## src/rtl/bcd_sequencer_8bit_if.sv

```systemverilog
// Handshake and result bundle for the 8-bit binary-to-BCD sequencer.
// The master requests conversions; the slave returns the BCD digits.
interface bcd_sequencer_8bit_if;
    logic       start;
    logic [7:0] bin;
    logic       busy;
    logic       done;
    logic       valid;
    logic [3:0] hundreds;
    logic [3:0] tens;
    logic [3:0] ones;

    modport master (
        output start,
        output bin,
        input  busy,
        input  done,
        input  valid,
        input  hundreds,
        input  tens,
        input  ones
    );

    modport slave (
        input  start,
        input  bin,
        output busy,
        output done,
        output valid,
        output hundreds,
        output tens,
        output ones
    );
endinterface

```

## src/rtl/bcd_sequencer_8bit.sv

```systemverilog
// Converts an 8-bit binary operand into three BCD digits.
// Uses one shared compare-and-subtract step per clock: first by 100, then by 10.
module bcd_sequencer_8bit (
    input  logic                        clk,
    input  logic                        rst_n,
    bcd_sequencer_8bit_if.slave         bus
);

    typedef enum logic [1:0] {
        StIdle,
        StHund,
        StTens,
        StDone
    } state_e;

    state_e     state_q, state_d;
    logic [7:0] residue_q, residue_d;
    logic [3:0] h_cnt_q, h_cnt_d;
    logic [3:0] t_cnt_q, t_cnt_d;
    logic [3:0] hundreds_q, hundreds_d;
    logic [3:0] tens_q, tens_d;
    logic [3:0] ones_q, ones_d;
    logic       valid_q, valid_d;

    // Single subtractor; the constant is selected by the current digit phase.
    logic [7:0] sub_k;
    logic       sub_ge;
    logic [7:0] sub_diff;

    assign sub_k    = (state_q == StHund) ? 8'd100 : 8'd10;
    assign sub_ge   = (residue_q >= sub_k);
    assign sub_diff = residue_q - sub_k;

    always_comb begin
        state_d    = state_q;
        residue_d  = residue_q;
        h_cnt_d    = h_cnt_q;
        t_cnt_d    = t_cnt_q;
        hundreds_d = hundreds_q;
        tens_d     = tens_q;
        ones_d     = ones_q;
        valid_d    = valid_q;

        unique case (state_q)
            StIdle: begin
                if (bus.start) begin
                    residue_d = bus.bin;
                    h_cnt_d   = 4'd0;
                    t_cnt_d   = 4'd0;
                    valid_d   = 1'b0;
                    state_d   = StHund;
                end
            end
            StHund: begin
                if (sub_ge) begin
                    residue_d = sub_diff;
                    h_cnt_d   = h_cnt_q + 4'd1;
                end else begin
                    state_d = StTens;
                end
            end
            StTens: begin
                if (sub_ge) begin
                    residue_d = sub_diff;
                    t_cnt_d   = t_cnt_q + 4'd1;
                end else begin
                    // Results and valid publish together so valid rises with done.
                    hundreds_d = h_cnt_q;
                    tens_d     = t_cnt_q;
                    ones_d     = residue_q[3:0];
                    valid_d    = 1'b1;
                    state_d    = StDone;
                end
            end
            StDone: begin
                state_d = StIdle;
            end
            default: begin
                state_d = StIdle;
            end
        endcase
    end

    always_ff @(posedge clk or negedge rst_n) begin
        if (!rst_n) begin
            state_q    <= StIdle;
            residue_q  <= 8'd0;
            h_cnt_q    <= 4'd0;
            t_cnt_q    <= 4'd0;
            hundreds_q <= 4'd0;
            tens_q     <= 4'd0;
            ones_q     <= 4'd0;
            valid_q    <= 1'b0;
        end else begin
            state_q    <= state_d;
            residue_q  <= residue_d;
            h_cnt_q    <= h_cnt_d;
            t_cnt_q    <= t_cnt_d;
            hundreds_q <= hundreds_d;
            tens_q     <= tens_d;
            ones_q     <= ones_d;
            valid_q    <= valid_d;
        end
    end

    assign bus.busy     = (state_q != StIdle);
    assign bus.done     = (state_q == StDone);
    assign bus.valid    = valid_q;
    assign bus.hundreds = hundreds_q;
    assign bus.tens     = tens_q;
    assign bus.ones     = ones_q;

endmodule
```

## src/flat_wrapper.sv

```systemverilog
// flat-port wrapper written by rule: the top's interface ports become plain ports
module bcd_sequencer_8bit_flat 
  (clk, rst_n, bus_start, bus_bin, bus_busy, bus_done, bus_valid, bus_hundreds, bus_tens, bus_ones);
  bcd_sequencer_8bit_if bus_i ();
  input  logic clk;
  input  logic rst_n;
  input wire logic [$bits(bus_i.start)-1:0] bus_start;
  input wire logic [$bits(bus_i.bin)-1:0] bus_bin;
  output wire logic [$bits(bus_i.busy)-1:0] bus_busy;
  output wire logic [$bits(bus_i.done)-1:0] bus_done;
  output wire logic [$bits(bus_i.valid)-1:0] bus_valid;
  output wire logic [$bits(bus_i.hundreds)-1:0] bus_hundreds;
  output wire logic [$bits(bus_i.tens)-1:0] bus_tens;
  output wire logic [$bits(bus_i.ones)-1:0] bus_ones;
  assign bus_i.start = bus_start;
  assign bus_i.bin = bus_bin;
  assign bus_busy = bus_i.busy;
  assign bus_done = bus_i.done;
  assign bus_valid = bus_i.valid;
  assign bus_hundreds = bus_i.hundreds;
  assign bus_tens = bus_i.tens;
  assign bus_ones = bus_i.ones;
  bcd_sequencer_8bit u_core (.clk(clk), .rst_n(rst_n), .bus(bus_i));
endmodule
```

## config.mk

```make
export PLATFORM = ihp-sg13g2
export DESIGN_NAME = bcd_sequencer_8bit_flat
export DESIGN_NICKNAME = d
export VERILOG_FILES = /design/src/rtl/bcd_sequencer_8bit_if.sv /design/src/rtl/bcd_sequencer_8bit.sv /design/src/flat_wrapper.sv
export SDC_FILE = /design/constraint.sdc
export NUM_CORES = 1
export LEC_CHECK = 0
export ABC_AREA = 0
export BUFFER_PORTS_ARGS = -buffer_cell sg13g2_buf_1
export CAP_MARGIN = 20
export CORE_MARGIN = 25
export CORE_UTILIZATION = 58
export DETAILED_ROUTE_END_ITERATION = 10
export GPL_TIMING_DRIVEN = 0
export PLACE_DENSITY = 0.82
export SLEW_MARGIN = 10
export SYNTH_ARGS = -nofsm -noshare
export SYNTH_HDL_FRONTEND = slang
export SYNTH_SLANG_ARGS = --single-unit
export TNS_END_PERCENT = 1
```

## constraint.sdc

```tcl
create_clock -name clk -period 3.2 [get_ports clk]
set_clock_uncertainty 0.05 [all_clocks]
set_input_delay 0.96 -clock clk [delete_from_list [all_inputs] [get_ports clk]]
set_output_delay 0.96 -clock clk [all_outputs]
set_load 0.02 [all_outputs]
```

==> results.md, run 1 <==
- Final max-slew violation count: 0
- Tapcell Cnt: 0
- CTS tree: built
- Filler Cell Count: between 200 and 250
- Site Rows: 18
- DP Wirelength: between 4 and 5 mm
- Initial Util: approximately 63%
- Initial DRC Count: approximately 130
- Via density: 6.37
- CTS clk-pin slew, worst paths: ~0.040 ns
- Layout cell share with drive strength beyond 1: 8.11%
- Crit-path max cell delay: roughly 0.22 ns
- # H-tree levels: 3
- Largest net degree at the start of global routing: 9
- Cell Area, Synth: roughly 3000 um^2
- Total track usage: 5.45%
- Post-CTS resize count: 0
- Sw frac: around 31%
- Clock group share of total power: between 10% and 20%
- Most frequent cells in the layout: buf_1, dfrbpq_1, nor2_1, mux2_1, o21ai_1
- Leakage: 108 nW
- Worst-case hold slack: 0.262 ns
- Routed wl Metal3: between 2 and 2.5 mm
- Hold Violations, Final: 0
- Yosys warns: 1
- Top Ports: 26
- Max-slew headroom: about 87%
- Metal2 wire length: 3.07 mm
- Ant diodes: 0
- Final min period: between 2 and 2.5 ns
- Worst-Skew Late Latency: 0.22 ns
- Final-stage net count: 234
- Setup violators final: 0
- CP endpoint kind: output port
- First-pass GRT wire length: 9.58 mm
- Critical Path Most Common Cell: buf_1
- Grt total ovfl: 0
- Port Buffers: 25
- CTS Hold Buffers Added: 0
- Register area share after synthesis: 49.3%
- Core ar.: slightly below 5000 um^2
- Syn_area_per_cell: approximately 18 um^2
- Die ar.: 15100 um^2
- Initial DRT Pass Iterations: 4
- DRC: 0
- Crit Path Category: flip-flop to output port
- Critical path launch point type: flip-flop
- Max Freq: 465 MHz
- Worst VDD drop: between 3000 and 4000 uV
- Initial antenna violation count: 0
- Req. time, crit path: between 2 and 2.5 ns
- NetSw: 0.000488 W
- P_int: 0.00107 W
- Clk sinks: 31
- Vias post-DR: roughly 1400
- Die Ht: 123 um
- Flops & latches, synth: 31
- Longest Clk Path Bufs: 2
- Unique masters post-synth: 29
- Synthesized Nets: 185
- Post-CTS setup buffer count: 0
- GPL Wtd Cong: ~0.47
- Period utilisation layout: about two thirds
- Worst-Margin Slew: around 0.33 ns
- Final WL: between 5 and 6 mm
- Hold WC Path Type: flip-flop to flip-flop
- WL/cell: ~26 um
- Post-Synthesis Cells: 174
- Width of the die: 123 um
- RSZ-0062 raised after global routing: no
- Vias in the first global route: around 1500
- Post-route ant nets: 0
- Synth-to-layout area growth: 13.4%
- Cell Chain, Critical Path: buf_4 -> buf_1 -> nor2_1 -> inv_1 -> buf_1
- Total CTS buffers: 9
- Sequential power share: between 50% and 60%
- Most common cell after layout, fill and taps aside: buf_1
- MaxCap Viol Count: 0
- Status: complete, no violations
- Metal4 routed WL: 189 um
- Worst Path Max Fanout: 8
- Root buf cell: buf_4
- Max-fanout violation count: 0
- Arrival time worst endpoint: approximately 1.1 ns
- Slowest CP cell: nor2_1
- Power Density: between 400 and 500 nW/um^2
- Setup TNS: 0 ns
- Gate power share: 37.2%
[worst paths after layout]
check / from / to / slack [ns] / depth (start not counted)
worst min-delay path: u_core.bus.valid$_DFFE_PN0P_ / u_core.bus.valid$_DFFE_PN0P_ / 0.26 / 1
worst min register to register: u_core.bus.valid$_DFFE_PN0P_ / u_core.bus.valid$_DFFE_PN0P_ / 0.26 / 1
max in group asynchronous: rst_n / u_core.bus.ones[0]$_DFFE_PN0P_ / 1.68 / 3
min in group asynchronous: rst_n / u_core.state_q[1]$_DFFE_PN0P_ / 1.07 / 2
worst max-delay path: u_core.state_q[0]$_DFFE_PN0P_ / bus_busy / 1.05 / 5
worst max register to register: u_core.residue_q[2]$_DFFE_PN0P_ / u_core.bus.tens[0]$_DFFE_PN0P_ / 1.33 / 9
[through the flow]
step / total power [W] / instances / area, um^2 / setup slack, ns / utilization (%)
finish: 0.00156 / 222 / 3490 / 1.05 / 71.3
global route: 0.00166 / 222 / 3490 / 0.931 / 71.3
CTS: 0.00156 / 222 / 3490 / 1.05 / 71.3
detailed placement: 0.00137 / 212 / 3350 / 1.18 / 68.5
global placement: 0.00132 / 199 / 3260 / 1.22 / 66.6
floorplan: 0.00120 / 174 / 3080 / 1.59 / -
[flip-flops by register name (all words and copies together), names as in the netlist]
register,count
u_core.state_q,2
u_core.bus.ones,4
u_core.bus.valid,1
u_core.bus.tens,4
u_core.h_cnt_q,4
u_core.bus.hundreds,4
u_core.t_cnt_q,4
u_core.residue_q,8
[cells in the mapped netlist, drive strengths merged]
cell type / number / area, um^2
nor2: 21 / 152
o21ai: 14 / 127
xor2: 3 / 43.5
mux2: 17 / 308
and3: 1 / 12.7
buf: 9 / 183
nor2b: 1 / 9.07
and2: 4 / 36.3
a21oi: 12 / 109
or2: 5 / 45.4
nand4: 2 / 21.8
nand3: 11 / 99.8
and4: 2 / 29.0
a22oi: 3 / 32.5
nand2: 5 / 36.3
dfrbpq: 31 / 1520
a221oi: 4 / 58.1
or3: 2 / 25.4
inv: 8 / 43.5
nor4: 1 / 10.9
a21o: 2 / 27.2
nand3b: 1 / 12.7
nand2b: 6 / 54.4
nor3: 9 / 81.6
[area by class of cell]
| class | count | area, um^2 | share of cell area (%) |
|---|---|---|---|
| multi-input combinational | 126 | 1330 | 38.2 |
| inverter | 8 | 43.5 | 1.25 |
| sequential | 31 | 1520 | 43.5 |
| buffer | 9 | 183 | 5.25 |
| timing repair buffer | 38 | 276 | 7.90 |
| clock buffer | 9 | 131 | 3.74 |
| clock inverter | 1 | 5.44 | 0.156 |
[power groups by stage]
stage / logic (W) / clock network, W / registers (W)
6_report: 0.000580 / 0.000194 / 0.000786
5_1_grt: 0.000646 / 0.000214 / 0.000800
4_1_cts: 0.000577 / 0.000198 / 0.000787
3_5_place_dp: 0.000574 / 0 / 0.000793
3_3_place_gp: 0.000531 / 0 / 0.000785
2_1_floorplan: 0.000401 / 0 / 0.000796
[cells by family (layout without fill, tap and decap cells)]
family	count (synthesis)	after routing	synth area share (%)
XOR/XNOR	3	3	1.41
AND/OR/NAND/NOR	71	71	20.4
buffers and inverters	17	65	7.37
AO/OA/AOI/OAI	35	35	11.5
flip-flops	31	31	49.3
multiplexers	17	17	10.0
[routing by layer]
layer,up-vias,GRT usage (%),share of wire (%)
Metal1,734,-,-
Metal2,641,14.2,54
Metal3,40,8.27,43
Metal4,0,0,3.3
Metal5,-,0,0
[worst max-delay path: cells and delay by family, from the launching register on]
kind,cells,cell delay [ns]
buf+inv,4,0.52
simple gates,1,0.22
flops,1,0.19
Power figures use the tool's default switching activity.
==> run 2: changes to the inputs <==
--- a/config.mk
+++ b/config.mk
@@ -5,14 +5,14 @@
 export SDC_FILE = /design/constraint.sdc
 export NUM_CORES = 1
 export LEC_CHECK = 0
-export ABC_AREA = 0
+export ABC_AREA = 1
 export BUFFER_PORTS_ARGS = -buffer_cell sg13g2_buf_1
 export CAP_MARGIN = 20
 export CORE_MARGIN = 25
-export CORE_UTILIZATION = 58
+export CORE_UTILIZATION = 56
 export DETAILED_ROUTE_END_ITERATION = 10
 export GPL_TIMING_DRIVEN = 0
-export PLACE_DENSITY = 0.82
+export PLACE_DENSITY = 0.8
 export SLEW_MARGIN = 10
 export SYNTH_ARGS = -nofsm -noshare
 export SYNTH_HDL_FRONTEND = slang
==> constraint.sdc (replaced) <==
create_clock -name clk -period 1.98 [get_ports clk]
set_clock_uncertainty 0.05 [all_clocks]
set_input_delay 0.594 -clock clk [delete_from_list [all_inputs] [get_ports clk]]
set_output_delay 0.594 -clock clk [all_outputs]
set_load 0.02 [all_outputs]
==> run 2 against run 1 <==
Global-route usage shrank 0.33 points; sequential share of layout area grew 1.7 points; die area is 0.89% lower; power grew 67%; wire length shrank 9.7%; flip-flop and latch count did not move; synthesized cell count is 17% higher; hold slack got worse by 0.022 ns; critical path depth up 8; utilization decreased by 2.3 points; cell area is 3.8% lower.
==> results.md, run 2 <==
- Port Buffers: 25 (unchanged)
- Post-route ant nets: 0 (unchanged)
- Total CTS buffers: 9 (unchanged)
- DRC: 0 (unchanged)
- Flops & latches, synth: 31 (unchanged)
- GPL Wtd Cong: 0.481 (+3.2%)
- Site Rows: 18 (unchanged)
- Metal2 wire length: 2.60 mm (-15%)
- Max Freq: 559 MHz
- Final min period: 1.79 ns
- Final WL: 5.12 mm (-9.7%)
- Area contributors post-synth: dfrbpq_1, nand2_1, nor2_1
- Tapcell Cnt: 0 (unchanged)
- Most frequent cells after synthesis: nand2_1, dfrbpq_1, inv_1
- Hold Violations, Final: 0 (unchanged)
- Die Ht: 122 um (-0.44%)
- Clock group share of total power: 11.9% (-0.5 points)
- Core ar.: 4870 um^2 (-0.67%)
- Metal4 routed WL: 47 um (-75%)
- Final max-slew violation count: 0 (unchanged)
- Cell Area, Synth: 2930 um^2 (-4.9%)
- Leakage: 108 nW (-0.36%)
- Post-route design area: 3360 um^2 (-3.8%)
- Arrival time worst endpoint: 1.82 ns (+0.68 ns)
- Total track usage: 5.12% (-0.33 points)
- Synth-to-layout area growth: 14.6%
- CTS tree: built
- Largest net degree at the start of global routing: 9 (unchanged)
- First-pass GRT wire length: 8.18 mm (-15%)
- Post-synth top area share: 51.9% (+2.5 points)
- Setup TNS: 0 ns (unchanged)
- Setup violators final: 0 (unchanged)
- Most common cell after layout, fill and taps aside: nand2_1
- Worst-case hold slack: 0.240 ns (-0.0220 ns)
- Unique masters post-synth: 20 (-31%)
- Hold WC Path Type: flip-flop to flip-flop
- Initial DRC Count: 69 (-45%)
- RSZ-0062 raised after global routing: no
- MaxCap Viol Count: 0 (unchanged)
- WL/cell: 20.3 um (-20%)
- Post-Synthesis Cells: 204 (+17%)
- Worst hold stages: 2 (+1)
- Area leader, netlist: dfrbpq_1
- Worst-Margin Slew: 0.259 ns (-0.0677 ns)
- Power Density: 774 nW/um^2 (+73%)
- Req. time, crit path: 2.02 ns (-0.17 ns)
- Worst Path Max Fanout: 8 (unchanged)
- Initial DRT Pass Iterations: 4 (unchanged)
- NetSw: 0.000866 W (+77%)
- Vias in the first global route: 1439 (-2.8%)
- Longest Clk Path Bufs: 2 (unchanged)
- Worst VDD drop: 7140 uV (+120%)
- Worst-Skew Late Latency: 0.22 ns (about the same)
- Setup ws final: 0.191 ns (-0.861 ns)
- CP endpoint kind: flip-flop
- Final-stage net count: 264 (+13%)
- P_int: 0.00173 W (+62%)
- Hold Startpoint: u_core.h_cnt_q[2]$_DFFE_PN0P_
- Ant diodes: 0 (unchanged)
- CTS clk-pin slew, worst paths: 0.04 ns (about the same)
- Most numerous cell in the Yosys netlist: nand2_1
- Clk sinks: 31 (unchanged)
- Layout cell share with drive strength beyond 1: 8.73% (+0.62 points)
- Depth of the most critical reg-to-reg path: 13 (+4)
- Layout Utilization: 69.0% (-2.3 points)
- Status: complete, no violations
- Critical path launch point type: flip-flop
- DP Wirelength: 3.97 mm (-11%)
- Width of the die: 122 um (-0.44%)
- Via density: 5.58 (-13%)
- Pre-CTS setup slack: 0.101 ns (-1.08 ns)
- Post-CTS resize count: 0 (unchanged)
- Syn_area_per_cell: 14.4 um^2 (-19%)
- Ys flop type: dfrbpq_1
- Grt total ovfl: 0 (unchanged)
- Initial Util: 60.2% (-2.7 points)
- Gate power share: 37.5% (+0.3 points)
- Period utilisation layout: between 90% and 100%
- Post-CTS setup buffer count: 0 (unchanged)
- Initial antenna violation count: 0 (unchanged)
- Synthesized Nets: 215 (+16%)
- R2r setup slk: 0.19 ns (-1.14 ns)
- Max-slew headroom: 89.7% (+2.7 points)
- Yosys warns: 1 (unchanged)
- Vias post-DR: 1405 (-0.71%)
- Most frequent cells in the layout: nand2_1, buf_1, dfrbpq_1, inv_1, nor2_1
- Die ar.: 15000 um^2 (-0.89%)
- Root buf cell: buf_4
- # H-tree levels: 3 (unchanged)
- Top Ports: 26 (unchanged)
- Largest Register: u_core.residue_q
- Sw frac: 33.3% (+2.0 points)
- Max reg flops: 8 (unchanged)
- Sequential power share: 50.5% (about the same)
- Worst r2r dst: u_core.bus.ones[1]$_DFFE_PN0P_
- Routed wl Metal3: 2.48 mm (+2.5%)
- CTS Hold Buffers Added: 0 (unchanged)
- Area after DPL: 3180 um^2 (-5.1%)
- Hold endpoint: u_core.h_cnt_q[2]$_DFFE_PN0P_
- Worst r2r src: u_core.state_q[0]$_DFFE_PN0P_
- Max-fanout violation count: 0 (unchanged)
- Register area share after synthesis: 51.9% (+2.5 points)
- Crit Path Category: flip-flop to flip-flop
run 2: cell types whose count changed after synthesis, sizes merged, moves of 5 or more:
cell	delta
buf	-5
inv	+22
mux2	-16
nand2	+47
nand2b	-5
nand3	+7
nor2	+5
nor3	-5
run 2: area by class of cell:
class | instances | area [um^2]
clock inverter | 1 | 5.44
sequential | 31 | 1520
multi-input combinational | 139 | 1180
inverter | 30 | 169
timing repair buffer | 38 | 292
clock buffer | 9 | 131
fill | 255 | 1510
buffer | 4 | 61.7
run 2: how the worst max path moves through the flow:
stage | start | to | slack [ns]
CTS | u_core.state_q[0]$_DFFE_PN0P_ | u_core.bus.ones[1]$_DFFE_PN0P_ | 0.08
finish | u_core.state_q[0]$_DFFE_PN0P_ | u_core.bus.ones[1]$_DFFE_PN0P_ | 0.19
floorplan | u_core.state_q[1]$_DFFE_PN0P_ | u_core.bus.ones[1]$_DFFE_PN0P_ | 0.58
global placement | u_core.state_q[0]$_DFFE_PN0P_ | u_core.bus.ones[1]$_DFFE_PN0P_ | 0.30
global route | u_core.state_q[1]$_DFFE_PN0P_ | u_core.bus.ones[1]$_DFFE_PN0P_ | 0.02
detailed placement | u_core.state_q[0]$_DFFE_PN0P_ | u_core.bus.ones[1]$_DFFE_PN0P_ | 0.10
run 2: power by group through the flow:
| stage | combinational, W | sequential [W] | clock, W |
|---|---|---|---|
| after global routing | 0.00111 | 0.00134 | 0.000335 |
| after detailed placement | 0.000966 | 0.00132 | 0 |
| after CTS | 0.000972 | 0.00131 | 0.000313 |
| final | 0.000974 | 0.00131 | 0.000310 |
| after floorplan | 0.000646 | 0.00137 | 0 |
| after global placement | 0.000930 | 0.00132 | 0 |
run 2: through the flow:
step / std cells / total power [W]
2_1_floorplan: 204 / 0.00201
3_3_place_gp: 229 / 0.00225
3_5_place_dp: 239 / 0.00229
4_1_cts: 249 / 0.00260
5_1_grt: 252 / 0.00278
6_report: 252 / 0.00260
run 2: routing by layer:
metal   up-vias  track usage (%)  share of wire (%)
Metal1      765                -                  -
Metal2      626             12.2                 51
Metal3       14             8.65                 48
Metal4        0                0               0.92
Metal5        -                0                  0
run 2: logic make-up after synthesis:
family | share of synthesized area, %
AO/OA/AOI/OAI | 10.0
XOR/XNOR | 1.49
buffers and inverters | 7.87
flip-flops | 51.9
multiplexers | 0.620
AND/OR/NAND/NOR | 28.1
run 2: worst max-delay path, cell delays in order (launching register included):
cell	delay, ns
dfrbpq_1	0.24
nand2_2	0.14
nand2_2	0.07
nand3_1	0.07
nand2_1	0.07
nand3_1	0.10
nand3_1	0.08
nand3_1	0.24
nor2_2	0.12
buf_8	0.10
buf_8	0.07
buf_1	0.16
nand2_1	0.09
o21ai_1	0.05
==> run 3: changes to the inputs <==
--- a/config.mk
+++ b/config.mk
@@ -5,14 +5,13 @@
 export SDC_FILE = /design/constraint.sdc
 export NUM_CORES = 1
 export LEC_CHECK = 0
-export ABC_AREA = 1
+export ABC_AREA = 0
 export BUFFER_PORTS_ARGS = -buffer_cell sg13g2_buf_1
 export CAP_MARGIN = 20
-export CORE_MARGIN = 25
-export CORE_UTILIZATION = 56
+export CORE_UTILIZATION = 57
 export DETAILED_ROUTE_END_ITERATION = 10
 export GPL_TIMING_DRIVEN = 0
-export PLACE_DENSITY = 0.8
+export PLACE_DENSITY = 0.81
 export SLEW_MARGIN = 10
 export SYNTH_ARGS = -nofsm -noshare
 export SYNTH_HDL_FRONTEND = slang
==> run 3 against run 2 <==
Flip-flop and latch count stayed put; global-route usage increased by 2.1 points; count of clock-buffer cells in the layout unchanged; maximum frequency decreased by 0.32%; via count increased by 4.1%; utilization fell by 1.8 points; register-to-register slack better by 0.07 ns; critical path depth down 8; die area decreased by 21%; sequential power decreased by 3%; largest power group unchanged; highest routed layer unchanged.
==> results.md, run 3 (synthesis results as in run 1) <==
- Synth-to-layout area growth: 14.4%
- Largest Register: u_core.residue_q
- Arrival time worst endpoint: 1.15 ns (-0.67 ns)
- Layout cell share with drive strength beyond 1: 8.41% (-0.32 points)
- Initial Util: 58.8% (-1.4 points)
- Req. time, crit path: 1.34 ns (-0.68 ns)
- Hold Violations, Final: 0 (unchanged)
- Max-fanout violation count: 0 (unchanged)
- Worst-Margin Slew: 0.337 ns (+0.0780 ns)
- Worst-Skew Late Latency: 0.22 ns (about the same)
- Setup violators final: 0 (unchanged)
- Power Density: 722 nW/um^2 (-6.7%)
- Filler Cell Count: 263 (+3.1%)
- Worst r2r dst: u_core.bus.hundreds[1]$_DFFE_PN0P_
- Total CTS buffers: 9 (unchanged)
- Max reg flops: 8 (unchanged)
- Largest net degree at the start of global routing: 9 (unchanged)
- MaxCap Viol Count: 0 (unchanged)
- Worst Path Max Fanout: 8 (unchanged)
- Die ar.: 11800 um^2 (-21%)
- Hold Startpoint: u_core.bus.valid$_DFFE_PN0P_
- Die Ht: 108 um (-11%)
- Final WL: 5.64 mm (+10%)
- R2r setup slk: 0.26 ns (+0.07 ns)
- GPL Wtd Cong: 0.489 (+1.7%)
- Leakage: 126 nW (+17%)
- Crit Path Category: flip-flop to output port
- WL/cell: 24.9 um (+23%)
- Setup TNS: 0 ns (unchanged)
- Via density: 6.47 (+16%)
- Pre-CTS setup slack: 0.102 ns (+0.000779 ns)
- RSZ-0062 raised after global routing: no
- Overall power: 0.00254 W (-2.1%)
- Worst hold stages: 1 (-1)
- CTS Hold Buffers Added: 0 (unchanged)
- Grt total ovfl: 0 (unchanged)
- Most frequent cells in the layout: buf_1, dfrbpq_1, nor2_1, mux2_1, o21ai_1
- Tapcell Cnt: 0 (unchanged)
- Port Buffers: 25 (unchanged)
- Status: complete, no violations
- Clk sinks: 31 (unchanged)
- Hold WC Path Type: flip-flop to flip-flop
- Post-route ant nets: 0 (unchanged)
- Final min period: 1.80 ns (+0.00573 ns)
- Multi-input logic area: 1330 um^2 (+13%)
- Root buf cell: buf_4
- Ant diodes: 0 (unchanged)
- Worst r2r src: u_core.residue_q[2]$_DFFE_PN0P_
- Final max-slew violation count: 0 (unchanged)
- Post-CTS resize count: 0 (unchanged)
- Max-slew headroom: 86.6% (-3.1 points)
- Max Freq: 557 MHz (-0.32%)
- Initial antenna violation count: 0 (unchanged)
- Longest Clk Path Bufs: 2 (unchanged)
- Initial DRC Count: 140 (+100%)
- DRC: 0 (unchanged)
- Vias in the first global route: 1501 (+4.3%)
- Total track usage: 7.17% (+2.1 points)
- Setup ws final: 0.185 ns (-0.00574 ns)
- First-pass GRT wire length: 9.48 mm (+16%)
- CTS clk-pin slew, worst paths: 0.04 ns (about the same)
- Most common cell after layout, fill and taps aside: buf_1
- Period utilisation layout: 90.7% (+0.29 points)
- # H-tree levels: 3 (unchanged)
- Depth of the most critical reg-to-reg path: 10 (-3)
- Width of the die: 108 um (-11%)
- Initial DRT Pass Iterations: 4 (unchanged)
- Final-stage net count: 238 (-9.8%)
- CP endpoint kind: output port
- Critical path launch point type: flip-flop
- Hold endpoint: u_core.bus.valid$_DFFE_PN0P_
- Vias post-DR: 1463 (+4.1%)
- Core ar.: 5240 um^2 (+7.7%)
- Top Ports: 26 (unchanged)
- Sequential cell area: 1520 um^2 (unchanged)
- Site Rows: 19 (+1)
- CTS tree: built
- Worst VDD drop: 3470 uV (-51%)
- DP Wirelength: 4.38 mm (+10%)
## run 3: worst max-delay path by stage
stage / start / end / slack, ns / cells past startpoint
3_5_place_dp: u_core.residue_q[2]$_DFFE_PN0P_ / u_core.bus.hundreds[0]$_DFFE_PN0P_ / 0.10 / 9
2_1_floorplan: u_core.residue_q[2]$_DFFE_PN0P_ / u_core.bus.hundreds[0]$_DFFE_PN0P_ / 0.73 / 7
6_report: u_core.state_q[0]$_DFFE_PN0P_ / bus_busy / 0.18 / 5
3_3_place_gp: rst_n / u_core.residue_q[5]$_DFFE_PN0P_ / 0.41 / 1
4_1_cts: u_core.residue_q[2]$_DFFE_PN0P_ / u_core.bus.hundreds[1]$_DFFE_PN0P_ / 0.09 / 9
5_1_grt: u_core.state_q[0]$_DFFE_PN0P_ / bus_busy / 0.09 / 5
## run 3: power by group
group          total [W]  switching [W]  internal, W
sequential       0.00127       0.000115      0.00116
clock           0.000305       0.000138     0.000167
combinational   0.000967       0.000542     0.000425
total            0.00254       0.000795      0.00175
## run 3: worst max-delay path: stages, from the launching register on
cell	delay, ns
dfrbpq_1	0.18
buf_4	0.08
buf_1	0.16
nor2_1	0.23
inv_1	0.14
buf_1	0.14
## run 3: area by class of cell
| class | instances | share of cell area [%] |
|---|---|---|
| clock inverters | 1 | 0.155 |
| flip-flops and latches | 31 | 43.1 |
| inverters | 8 | 1.24 |
| clock buffers | 9 | 3.71 |
| repair buffers | 42 | 8.71 |
| plain buffers | 9 | 5.20 |
| multi-input cells | 126 | 37.9 |
## run 3: metrics by stage
step / cells / cell area, um^2 / hold WS, ns / utilization [%]
final: 226 / 3520 / 0.261 / 67.2
after global routing: 226 / 3520 / 0.277 / 67.2
after CTS: 222 / 3490 / 0.264 / 66.6
after detailed placement: 212 / 3350 / 0.254 / 64.0
after global placement: 199 / 3260 / 0.247 / 62.2
after floorplan: 174 / 3080 / 0.233 / -
## run 3: timing repair
item / in CTS / in global routing
endpoints found under the hold margin: 0 / 0
setup buffers: 0 / 4
endpoints found under the setup margin: 0 / 6
## run 3: metal layers
metal / wire length (um) / global-route usage [%]
Metal2: 2940 / 19.0
Metal3: 2360 / 10.5
Metal4: 334 / 0.447
Metal5: 0 / 0
